### config.mk
export PLATFORM = asap7
export DESIGN_NAME = scc_mem_dump_streamer
export DESIGN_NICKNAME = d
export VERILOG_FILES = /design/src/rtl/scc_mem_dump_streamer.sv
export SDC_FILE = /design/constraint.sdc
export NUM_CORES = 1
export LEC_CHECK = 0
export BUFFER_PORTS_ARGS = -buffer_cell BUFx2_ASAP7_75t_R
export CAP_MARGIN = 20
export CORE_AREA = 1.5 1.5 14.4 14.6
export CORNER = BC
export CTS_CLUSTER_SIZE = 40
export DETAILED_ROUTE_END_ITERATION = 12
export DIE_AREA = 0 0 15.9 16.1
export GPL_TIMING_DRIVEN = 0
export MAX_ROUTING_LAYER = M5
export PLACE_DENSITY = 0.79
export SLEW_MARGIN = 10
export SYNTH_ARGS = -nofsm -noshare
export SYNTH_HDL_FRONTEND = slang
export SYNTH_SLANG_ARGS = --single-unit
### constraint.sdc
# times in ps, capacitances in fF
create_clock -name clk -period 370 [get_ports clk]
set_input_delay 55.5 -clock clk [delete_from_list [all_inputs] [get_ports clk]]
set_output_delay 55.5 -clock clk [all_outputs]
set_load 3 [all_outputs]
### src/rtl/scc_mem_dump_streamer.sv
`default_nettype none
`timescale 1ns/1ps
// ============================================================================
//  Module      : scc_mem_dump_streamer
//  Description : Post-HALT data-memory dump producer. Walks a word-aligned
//                region through a single read port, streams one
//                {address, value} record per word on a valid/ready interface
//                and folds every emitted word into a running checksum.
//  Revision    : 1.0 - initial release
// ============================================================================
module scc_mem_dump_streamer #(
    parameter int          ADDR_W    = 16,
    parameter int          CNT_W     = 12,
    parameter int          MEM_LAT   = 1,
    parameter logic [31:0] CSUM_INIT = 32'hFFFF_FFFF
) (
    input  logic              clk,
    input  logic              rst,
    input  logic              start,
    input  logic [ADDR_W-1:0] start_addr,
    input  logic [CNT_W-1:0]  word_count,
    output logic              mem_rd_en,
    output logic [ADDR_W-1:0] mem_addr,
    input  logic [31:0]       mem_rd_data,
    output logic              dump_valid,
    input  logic              dump_ready,
    output logic [31:0]       dump_addr,
    output logic [31:0]       dump_data,
    output logic              dump_last,
    output logic              busy,
    output logic              done,
    output logic [31:0]       csum
);

    // Read latency counter only needs to reach MEM_LAT-1 (MEM_LAT is 1 or 2).
    localparam logic [1:0] c_lat_last = 2'(MEM_LAT - 1);

    typedef enum logic [2:0] {
        S_IDLE = 3'd0,
        S_READ = 3'd1,
        S_WAIT = 3'd2,
        S_SEND = 3'd3,
        S_FIN  = 3'd4
    } state_t;

    state_t            r_state;
    state_t            w_state_nxt;
    logic [ADDR_W-1:0] r_addr;
    logic [CNT_W-1:0]  r_remaining;
    logic [31:0]       r_data;
    logic [1:0]        r_lat_cnt;
    logic [31:0]       r_csum;
    logic              r_done;

    logic              w_last;
    logic              w_lat_done;
    logic [31:0]       w_csum_nxt;

    assign w_last     = (r_remaining == CNT_W'(1));
    assign w_lat_done = (r_lat_cnt == c_lat_last);
    // Checksum fold of the record currently being handed over.
    assign w_csum_nxt = r_csum ^ r_data ^ ((r_data >> 3) & (r_data << 5));

    assign mem_addr  = r_addr;
    assign dump_addr = 32'(r_addr);
    assign dump_data = r_data;
    assign dump_last = (r_state == S_SEND) && w_last;
    assign busy      = (r_state != S_IDLE);
    assign done      = r_done;
    assign csum      = r_csum;

    // State register.
    always_ff @(posedge clk or posedge rst) begin
        if (rst) begin
            r_state <= S_IDLE;
        end else begin
            r_state <= w_state_nxt;
        end
    end

    // Next-state decode plus the strobes that are pure functions of state.
    always_comb begin
        w_state_nxt = r_state;
        mem_rd_en   = 1'b0;
        dump_valid  = 1'b0;
        case (r_state)
            S_IDLE: begin
                if (start) begin
                    w_state_nxt = (word_count == '0) ? S_FIN : S_READ;
                end
            end
            S_READ: begin
                mem_rd_en   = 1'b1;
                w_state_nxt = S_WAIT;
            end
            S_WAIT: begin
                if (w_lat_done) begin
                    w_state_nxt = S_SEND;
                end
            end
            S_SEND: begin
                dump_valid = 1'b1;
                if (dump_ready) begin
                    w_state_nxt = w_last ? S_FIN : S_READ;
                end
            end
            S_FIN: begin
                w_state_nxt = S_IDLE;
            end
            default: begin
                w_state_nxt = S_IDLE;
            end
        endcase
    end

    // Datapath: region pointer, word counter, read capture, checksum, done.
    always_ff @(posedge clk or posedge rst) begin
        if (rst) begin
            r_addr      <= '0;
            r_remaining <= '0;
            r_data      <= '0;
            r_lat_cnt   <= '0;
            r_csum      <= CSUM_INIT;
            r_done      <= 1'b0;
        end else begin
            r_done <= (r_state == S_FIN);
            case (r_state)
                S_IDLE: begin
                    if (start) begin
                        r_addr      <= start_addr & ~ADDR_W'(3);
                        r_remaining <= word_count;
                        r_csum      <= CSUM_INIT;
                    end
                end
                S_READ: begin
                    r_lat_cnt <= '0;
                end
                S_WAIT: begin
                    r_lat_cnt <= r_lat_cnt + 2'd1;
                    if (w_lat_done) begin
                        r_data <= mem_rd_data;
                    end
                end
                S_SEND: begin
                    if (dump_ready) begin
                        r_csum      <= w_csum_nxt;
                        r_addr      <= r_addr + ADDR_W'(4);
                        r_remaining <= r_remaining - CNT_W'(1);
                    end
                end
                default: begin
                end
            endcase
        end
    end

endmodule
`default_nettype wire

==> qor.csv, run 1 <==
stage;metric;value;unit
floorplanning;die_x;15.9;um
floorplanning;die_y;16.1;um
yosys;ys_seq_area_frac;0.406;
cells_and_area;drive_gt1_frac;0.408;
timing;hold_viol;0;
power;cellPowerDensity;28000;nW/um^2
clocking;cts-hold-fix-buffers;0;
global_routing;grt_usage;0.133;
cells_and_area;fillerInstances;937;
clocking;path_clk_slew;22;ps
yosys;synth_fa_ha_area_frac;0;
critical_path;startpoint_type;flip-flop;
yosys;ys_warn_count;1;
timing;slew_headroom;0.735;
timing;setup_slack;90.4;ps
job;cap_violations;0;
cells_and_area;layout_commonest_cell;BUFx2;
cells_and_area;nets;971;
critical_path;critPathRequiredTime;315;ps
timing;finalClockSkew;4.03;ps
critical_path;path_max_fanout;10;
cells_and_area;antenna_cells;0;
clocking;cts_setup_buffers;0;
detailed_routing;ant_nets;0;
global_routing;grt_pass1_vias;6196;
detailed_routing;dr.first_iter.drc_count;194;
critical_path;r2r_end;csum[20]$_DFFE_PP1P_;
critical_path;reg2reg_depth;7;
power;ir_drop;0.00642;V
yosys;syn_area;89.7;um^2
global_routing;grt_max_degree;38;
cells_and_area;layout_common_cells;BUFx2 (204), INVx1 (96), DFFASRHQNx1 (96), TIEHIx1 (96), NAND2x1 (41);
clocking;clkLatencyLatePin;50;ps
yosys;synthDistinctLibCells;48;
placement;dp.final_hpwl;1.67;mm
power;switching_share;0.425;
clocking;clk_path_buf_depth;2;
detailed_routing;viasPerCell;6.74;
clocking;cts_resized;0;
floorplanning;initial_core_util;0.539;
power;power_frac_seq;0.311;
floorplanning;io_pins;181;
floorplanning;num_rows;48;
cells_and_area;fin_area;111;um^2
power;p_leak;59.6;nW
timing;finalWorstPathRequiredPeriod;280;ps
timing;finalSetupViolCount;0;
yosys;synth_comb_area_leader;compound AO/OA/AOI/OAI gates;
floorplanning;dieArea;256;um^2
timing;max_freq;3580;MHz
critical_path;reg2reg_from;r_state[2]$_DFFE_PP0P_;
status;outcome;finished, final reports clean;
clocking;clock_sinks;96;
yosys;synth_xor_area_frac;0.0858;
timing;finalCritPeriodShare;0.756;
critical_path;criticalPathCategory;flip-flop to output pin;
yosys;synth-compound-area-share;0.224;
hold_path;hold_class;input pin to async pin;
timing;grt_setup_unrepaired;no;
clocking;cts_tree;built;
detailed_routing;post_drt_wl_per_cell;2.12;um
power;clkPwrFrac;0.075;
yosys;synth-simple-area-share;0.162;
clocking;htree_num_levels;3;
power;power_switching;0.00132;W
global_routing;overflow;0;
timing;max_slew.worst_pin.slew;84.8;ps
power;pwr-share-comb;0.614;
power;power.internal;0.00179;W
placement;placed_area;110;um^2
placement;port_buffers;158;
critical_path;arrival;224;ps
critical_path;ff2ff_setup_slack;174;ps
critical_path;worst_setup_path_end_kind;output pin;
yosys;yosys_register_bits;96;
yosys;syn_avg_cell_area;0.144;um^2
detailed_routing;drc;0;
timing;drv_slew;0;
clocking;cts_root_buffer;BUFx4;
placement;gp_congestion;0.630;
yosys;yosys-top-cells-area;DFFASRHQNx1 (41%), AOI22x1 (6.3%), INVx1 (4.7%), XNOR2x2 (4.3%), XOR2x2 (4.3%);
cells_and_area;syn_to_final_growth;24.1;%
yosys;yosys.area.top_type_share;0.406;
floorplanning;fp.coreArea;167;um^2
clocking;cts-buffers-inserted;9;
detailed_routing;drt_pass1_iterations;4;
detailed_routing;vias;6787;
yosys;synth_top_cell_by_area;DFFASRHQNx1;
global_routing;grt_pass1_wl;3.31;mm
detailed_routing;routed_wl;2.14;mm
placement;dp_slack;147;ps
yosys;synthCells;622;
routing by layer:
layer | global-route usage | up-vias | wire length [um]
M1 | - | 2513 | -
M2 | 0.237 | 3646 | 768
M3 | 0.189 | 519 | 986
M4 | 0.0383 | 109 | 268
M5 | 0.0379 | 0 | 114
M6 | - | 0 | 0
M7 | - | - | 0
flip-flops by register name, summed over array words and instances (netlist names):
register     flops
r_lat_cnt        2
csum            32
r_remaining     12
r_state          3
mem_addr        14
dump_data       32
done             1
power by group through the flow:
| stage | combinational (W) | clock, W | sequential (W) |
|---|---|---|---|
| after floorplan | 0.00157 | 0 | 0.000934 |
| after global placement | 0.00189 | 0 | 0.000981 |
| after detailed placement | 0.00192 | 0 | 0.000976 |
| after CTS | 0.00192 | 0.000237 | 0.000965 |
| after global routing | 0.00199 | 0.000248 | 0.000984 |
| final | 0.00191 | 0.000234 | 0.000968 |
cell type report:
cell class                      instances  area [um^2]  area share
Buffer                                 69         6.42      0.0576
Clock buffer                           13         1.53      0.0137
Clock inverter                          2        0.146     0.00131
Inverter                              101         4.52      0.0406
Multi-Input combinational cell        354         42.3       0.380
Sequential cell                        96         36.4       0.327
Tap cell                               96         2.80      0.0251
Tie cell                              116         5.07      0.0456
Timing Repair Buffer                  160         12.2       0.109
how the worst max path moves through the flow:
stage | start | to | cells after the start | slack [ps]
after detailed placement | r_state[2]$_DFFE_PP0P_ | dump_last | 5 | 147
after global placement | rst | csum[5]$_DFFE_PP1P_ | 2 | -56
after CTS | r_state[2]$_DFFE_PP0P_ | dump_last | 5 | 91
after global routing | r_state[2]$_DFFE_PP0P_ | dump_last | 5 | 83
after floorplan | rst | csum[0]$_DFFE_PP1P_ | 1 | 28
final | r_state[2]$_DFFE_PP0P_ | dump_last | 5 | 90
Yosys cell counts (all sizes together):
library cell	n
AO221	3
OA21	35
NAND3	2
AOI221	2
AO32	9
OAI21	5
AO222	1
DFFASRHQN	96
TIELO	1
OA221	1
AOI211	3
OR3	12
OA31	2
XOR2	24
AO211	5
AND3	16
NOR2	35
OR4	12
AND4	8
AO22	17
AND5	2
BUF	69
OA222	1
AO31	1
AOI22	39
OA22	2
OAI22	8
AND2	13
AOI21	4
NAND2	41
OA211	5
XNOR2	24
NOR3	3
AO21	8
OR2	6
INV	101
OR5	5
TIEHI	1
through the flow:
stage               hold WS [ps]  std cells  total power (W)  setup TNS (ps)  utilization
floorplan                   39.0        736          0.00251               0            -
global placement            41.1        990          0.00288           -1649        0.655
detailed placement          41.5        992          0.00289               0        0.659
CTS                         14.4       1007          0.00312               0        0.669
global route                13.0       1007          0.00322               0        0.669
finish                      14.3       1007          0.00311               0        0.669
worst max-delay path, stage by stage, from the launching register on:
cell	delay [ps]
DFFASRHQNx1	48
INVx2	18
OR3x2	40
INVx3	18
AND4x2	30
BUFx2	18
kinds of logic after synthesis:
kind of cell / Yosys count
compound gates: 151
xor+xnor: 48
buf+inv: 170
flops: 96
other cells: 2
simple gates: 155
Power figures use the tool's default switching activity.
==> inputs of run 2 (changes only) <==
--- a/config.mk
+++ b/config.mk
@@ -5,16 +5,17 @@
 export SDC_FILE = /design/constraint.sdc
 export NUM_CORES = 1
 export LEC_CHECK = 0
+export ABC_AREA = 1
 export BUFFER_PORTS_ARGS = -buffer_cell BUFx2_ASAP7_75t_R
 export CAP_MARGIN = 20
-export CORE_AREA = 1.5 1.5 14.4 14.6
+export CORE_AREA = 1.5 1.5 15.1 15.3
 export CORNER = BC
 export CTS_CLUSTER_SIZE = 40
 export DETAILED_ROUTE_END_ITERATION = 12
-export DIE_AREA = 0 0 15.9 16.1
+export DIE_AREA = 0 0 16.6 16.8
 export GPL_TIMING_DRIVEN = 0
 export MAX_ROUTING_LAYER = M5
-export PLACE_DENSITY = 0.79
+export PLACE_DENSITY = 0.76
 export SLEW_MARGIN = 10
 export SYNTH_ARGS = -nofsm -noshare
 export SYNTH_HDL_FRONTEND = slang
==> constraint.sdc (replaced) <==
# times in ps, capacitances in fF
create_clock -name clk -period 230 [get_ports clk]
set_input_delay 34.5 -clock clk [delete_from_list [all_inputs] [get_ports clk]]
set_output_delay 34.5 -clock clk [all_outputs]
set_load 3 [all_outputs]
==> qor.csv, run 2 <==
stage;metric;value;unit
status;outcome;finished, final reports clean;
yosys;synth_top_cell_by_area;DFFASRHQNx1;
critical_path;criticalPathCategory;flip-flop to output pin;
global_routing;use_m4;0.0345;
clocking;htree_num_levels;3;
timing;finalWorstPathRequiredPeriod;223;ps
hold_path;holdPathStages;3;
floorplanning;fp.coreArea;183;um^2
clocking;clk_path_buf_depth;2;
detailed_routing;drc;0;
timing;hold_viol;0;
yosys;syn_avg_cell_area;0.137;um^2
yosys;ys_seq_area_frac;0.400;
placement;placed_area;111;um^2
clocking;cts_tree;built;
floorplanning;initial_core_util;0.497;
critical_path;startpoint_type;flip-flop;
placement;port_buffers;158;
global_routing;grt_pass1_wl;3.18;mm
floorplanning;dieArea;279;um^2
detailed_routing;ant_nets;0;
yosys;yosys.area.top_type_share;0.400;
global_routing;overflow;0;
cells_and_area;fin_area;115;um^2
critical_path;critPathRequiredTime;196;ps
detailed_routing;drt_pass1_iterations;4;
critical_path;path_buf_inv;1;
floorplanning;num_rows;50;
cells_and_area;fillerInstances;1055;
cells_and_area;ff_latch_area;36.4;um^2
detailed_routing;wl_m4;232;um
timing;slew_headroom;0.795;
power;ir_drop;0.0126;V
clocking;clkLatencyLatePin;50;ps
global_routing;grt-busiest-layer;M2;
critical_path;crit_chain;NAND2x1, NOR2x1, NAND2x2, NOR2x1, AND4x1, BUFx3;
detailed_routing;viasPerCell;6.22;
critical_path;slowest_stage;DFFASRHQNx1;
detailed_routing;routed_wl;2.08;mm
floorplanning;io_pins;181;
floorplanning;die_x;16.6;um
cells_and_area;syn_to_final_growth;27.0;%
critical_path;reg2reg_from;r_state[0]$_DFFE_PP0P_;
placement;gp_congestion;0.626;
timing;max_freq;4490;MHz
critical_path;reg2reg_depth;8;
detailed_routing;post_drt_wl_per_cell;1.93;um
power;p_leak;62.0;nW
placement;dp_cells;1037;
critical_path;ff2ff_setup_slack;9;ps
yosys;synth_ff_type;DFFASRHQNx1;
detailed_routing;route.m3.wl;980;um
cells_and_area;nets;1037;
cells_and_area;layout_commonest_cell;BUFx2;
cells_and_area;antenna_cells;0;
global_routing;grt_max_degree;43;
yosys;synthTopCellsByCount;INVx1 (101), DFFASRHQNx1 (96), NAND2x1 (65), AO21x1 (60), XOR2x2 (55);
critical_path;arrival;188;ps
floorplanning;die_y;16.8;um
timing;finalClockSkew;3.50;ps
critical_path;path_max_fanout;3;
yosys;synth_most_common_cell;INVx1;
timing;max_slew.worst_pin.slew;65.6;ps
timing;finalCritPeriodShare;0.969;
yosys;ys_warn_count;1;
timing;drv_slew;0;
yosys;async_flop_share;1.00;
yosys;syn_area;90.9;um^2
detailed_routing;vias;6706;
global_routing;grt_usage;0.116;
yosys;yosys-top-cells-area;DFFASRHQNx1 (40%), XOR2x2 (9.7%), NAND2x1 (6.3%), AO21x1 (5.8%), NOR2x1 (5.0%);
timing;grt_setup_unrepaired;yes;
global_routing;m2_usage;0.188;
clocking;cts-buffers-inserted;9;
cells_and_area;drive_gt1_frac;0.370;
hold_path;hold_class;input pin to flip-flop;
critical_path;max_stage_delay;52;ps
detailed_routing;wirelength_m2;735;um
critical_path;crit_top_cell;NOR2x1;
critical_path;r2r_end;csum[13]$_DFFE_PP1P_;
yosys;synthDistinctLibCells;31;
critical_path;cpLargestDelayFamily;simple AND/OR/NAND/NOR gates;
placement;dp.final_hpwl;1.67;mm
cells_and_area;layout_common_cells;BUFx2 (218), INVx1 (99), DFFASRHQNx1 (96), TIEHIx1 (96), NAND2x1 (64);
timing;finalSetupViolCount;0;
yosys;yosys_register_bits;96;
cells_and_area;multiInputGateArea;44.8;um^2
global_routing;grt_pass1_vias;6254;
power;cellPowerDensity;44100;nW/um^2
job;cap_violations;0;
detailed_routing;dr.first_iter.drc_count;79;
clocking;path_clk_slew;23;ps
hold_path;hp-start;mem_rd_data[13];
critical_path;worst_setup_path_end_kind;output pin;
clocking;clock_sinks;96;
yosys;synthCells;663;
global_routing;use_m3;0.177;
hold_path;min_to;dump_data[13]$_DFFE_PP0P_;
cells_and_area;final-instance-count-excl-fill;1078;
clocking;cts_root_buffer;BUFx4;
run 2: metal layers:
metal	up-vias	part of all wire
M1	2558	-
M3	452	0.47
M4	122	0.11
M6	0	0
M7	-	0
M5	0	0.064
M2	3574	0.35
run 2: metrics by stage:
| step | hold slack, ps | TNS, ps | utilization | power (W) | worst slack, ps |
|---|---|---|---|---|---|
| global route | 0.672 | -1.03 | 0.631 | 0.00527 | -1.03 |
| global placement | 41.9 | -147 | 0.603 | 0.00458 | -13.2 |
| detailed placement | 41.8 | -11.5 | 0.607 | 0.00461 | -11.5 |
| floorplan | 35.7 | 0 | - | 0.00400 | 10.3 |
| finish | 3.20 | 0 | 0.631 | 0.00509 | 7.07 |
| CTS | 0.0417 | 0 | 0.627 | 0.00507 | 1.37 |
run 2: kinds of logic after synthesis:
kind of cell	Yosys count	share of synthesized area
other cells	2	0.000962
buf+inv	164	0.108
xor+xnor	65	0.115
flops	96	0.400
compound gates	141	0.170
simple gates	195	0.207
run 2: cell type report:
type | instances | share of cell area
timing repair buffer | 186 | 0.124
sequential | 96 | 0.315
tap | 100 | 0.0253
tie | 116 | 0.0440
clock inverter | 2 | 0.00164
multi-input combinational | 401 | 0.388
clock buffer | 14 | 0.0162
buffer | 59 | 0.0452
inverter | 104 | 0.0404
run 2: what timing repair did:
item / 4_1_cts / 5_1_grt
hold buffers: 10 / 2
resized for setup: 5 / 2
pin swaps: 3 / 1
endpoints found under the setup margin: 2 / 7
setup buffers: 9 / 5
endpoints found under the hold margin: 27 / 2
gates cloned: 0 / 0
run 2: tightest hold or removal path: stages:
cell	delay (ps)
BUFx2	10
AND3x1	10
AO21x1	13
run 2: how the worst max path moves through the flow:
stage	start	to	slack (ps)	depth (start not counted)
4_1_cts	r_remaining[4]$_DFFE_PP0P_	dump_last	1	6
3_3_place_gp	r_state[2]$_DFFE_PP0P_	dump_last	-13	6
5_1_grt	r_remaining[7]$_DFFE_PP0P_	dump_last	-1	6
3_5_place_dp	r_state[2]$_DFFE_PP0P_	dump_last	-12	6
6_report	r_remaining[3]$_DFFE_PP0P_	dump_last	7	6
2_1_floorplan	r_state[2]$_DFFE_PP0P_	dump_last	10	5
run 2: where the power goes:
group | switching, W | internal, W | total (W)
logic | 0.00177 | 0.00156 | 0.00334
registers | 0.000287 | 0.00104 | 0.00132
clock network | 0.000216 | 0.000213 | 0.000428
==> inputs of run 3 (changes only) <==
--- a/config.mk
+++ b/config.mk
@@ -8,14 +8,14 @@
 export ABC_AREA = 1
 export BUFFER_PORTS_ARGS = -buffer_cell BUFx2_ASAP7_75t_R
 export CAP_MARGIN = 20
-export CORE_AREA = 1.5 1.5 15.1 15.3
+export CORE_AREA = 1.5 1.5 17.3 17.5
 export CORNER = BC
 export CTS_CLUSTER_SIZE = 40
 export DETAILED_ROUTE_END_ITERATION = 12
-export DIE_AREA = 0 0 16.6 16.8
+export DIE_AREA = 0 0 18.8 19
 export GPL_TIMING_DRIVEN = 0
 export MAX_ROUTING_LAYER = M5
-export PLACE_DENSITY = 0.76
+export PLACE_DENSITY = 0.59
 export SLEW_MARGIN = 10
 export SYNTH_ARGS = -nofsm -noshare
 export SYNTH_HDL_FRONTEND = slang
==> qor.csv, run 3 (synthesis gave the netlist of run 2 again) <==
stage;metric;value;unit
status;outcome;complete, but fails checks;
status;violations;setup timing;
power;power;0.00508;W
cells_and_area;syn_to_final_growth;28.0;%
floorplanning;die_y;19;um
critical_path;startpoint_type;flip-flop;
cells_and_area;fillerInstances;1398;
cells_and_area;drive_gt1_frac;0.377;
timing;hold_viol;0;
clocking;cts-buffers-inserted;9;
timing;slew_headroom;0.752;
cells_and_area;nets;1047;
critical_path;criticalPathCategory;flip-flop to output pin;
placement;dp_slack;-15.5;ps
power;ir_drop;0.0112;V
timing;finalWorstPathRequiredPeriod;230;ps
detailed_routing;dr.first_iter.drc_count;89;
clocking;htree_num_levels;3;
detailed_routing;post_drt_wl_per_cell;2.07;um
clocking;clk_path_buf_depth;2;
global_routing;grt_max_degree;40;
detailed_routing;dr.max_layer_used;M5;
job;cap_violations;0;
clocking;cts_tree;built;
floorplanning;io_pins;181;
critical_path;worst_setup_path_end_kind;output pin;
floorplanning;fp.coreArea;247;um^2
detailed_routing;drc;0;
timing;drv_slew;0;
floorplanning;dieArea;357;um^2
clocking;cts_root_buffer;BUFx4;
cells_and_area;layout_commonest_cell;BUFx2;
critical_path;critPathRequiredTime;196;ps
hold_path;hold_class;input pin to flip-flop;
detailed_routing;wirelength_m2;908;um
global_routing;overflow;0;
global_routing;grt_usage;0.100;
detailed_routing;wl_m4;202;um
timing;max_freq;4350;MHz
detailed_routing;route.m3.wl;1.04;mm
global_routing;grt_pass1_wl;3.44;mm
timing;whs;2.30;ps
cells_and_area;layout_common_cells;BUFx2 (226), INVx1 (99), DFFASRHQNx1 (96), TIEHIx1 (96), NAND2x1 (64);
placement;port_buffers;158;
timing;finalClockSkew;3.94;ps
floorplanning;die_x;18.8;um
critical_path;path_max_fanout;19;
detailed_routing;vias;6821;
detailed_routing;drt_pass1_iterations;4;
critical_path;arrival;196;ps
timing;setup_slack;-0.0140;ps
clocking;clkLatencyLatePin;51;ps
timing;finalCritPeriodShare;1.00;
clocking;clock_sinks;96;
power;cellPowerDensity;43700;nW/um^2
global_routing;grt_pass1_vias;6330;
detailed_routing;viasPerCell;6.18;
detailed_routing;ant_nets;0;
timing;max_slew.worst_pin.slew;79.4;ps
timing;grt_setup_unrepaired;yes;
clocking;path_clk_slew;23;ps
floorplanning;num_rows;58;
detailed_routing;routed_wl;2.29;mm
floorplanning;initial_core_util;0.368;
placement;gp_congestion;0.625;
cells_and_area;antenna_cells;0;
timing;finalSetupViolCount;1;
placement;dp.final_hpwl;1.79;mm
power;p_leak;62.1;nW
==> run 3: timing repair <==
action | 4_1_cts | 5_1_grt
setup buffers | 8 | 8
setup endpoints to repair | 2 | 5
hold buffers | 12 | 8
pin swaps | 3 | 1
hold endpoints to repair | 30 | 8
resized for setup | 5 | 0
==> run 3: path summary, 6_finish.rpt <==
kind / cells past startpoint / slack [ps] / endpoint / from
max in group asynchronous: 5 / 120 / csum[8]$_DFFE_PP1P_ / rst
setup reg to reg: 8 / 8 / csum[9]$_DFFE_PP1P_ / r_state[0]$_DFFE_PP0P_
min in group asynchronous: 3 / 7 / mem_addr[3]$_DFFE_PP0P_ / rst
hold reg to reg: 1 / 43 / csum[29]$_DFFE_PP1P_ / csum[29]$_DFFE_PP1P_
hold / removal: 3 / 2 / dump_data[7]$_DFFE_PP0P_ / mem_rd_data[7]
setup / recovery: 5 / -0.01 / dump_last / r_state[2]$_DFFE_PP0P_
==> run 3: routing by layer <==
layer  vias up  track usage
M1        2578            -
M2        3720        0.179
M3         404        0.144
M4         119       0.0249
M5           0       0.0329
M6           0            -
M7           -            -
==> run 3: report_power, final <==
group	switching, W	internal, W
Sequential	0.000286	0.00104
Combinational	0.00178	0.00157
Clock	0.000226	0.000186
Total	0.00230	0.00279
==> run 3: critical path: stages (launching register included) <==
cell,delay (ps)
DFFASRHQNx1,48
INVx2,14
NOR3x2,11
BUFx4f,26
AND4x1,27
BUFx3,16
==> run 3: layout make-up <==
cell class	instances	area [um^2]	area share
Buffer	59	5.07	0.0436
Clock buffer	13	1.63	0.0140
Clock inverter	3	0.248	0.00213
Inverter	104	4.67	0.0401
Multi-Input combinational cell	401	44.8	0.385
Sequential cell	96	36.4	0.313
Tap cell	116	3.38	0.0291
Tie cell	116	5.07	0.0436
Timing Repair Buffer	196	15.0	0.129
==> run 3: through the flow <==
step | std cells | instance area [um^2] | util | setup TNS (ps)
2_1_floorplan | 777 | 95.9 | - | 0
3_3_place_gp | 1051 | 111 | 0.449 | -356
3_5_place_dp | 1053 | 111 | 0.451 | -15.5
4_1_cts | 1088 | 115 | 0.466 | -3.79
5_1_grt | 1104 | 116 | 0.471 | -8.79
6_report | 1104 | 116 | 0.471 | -0.0140
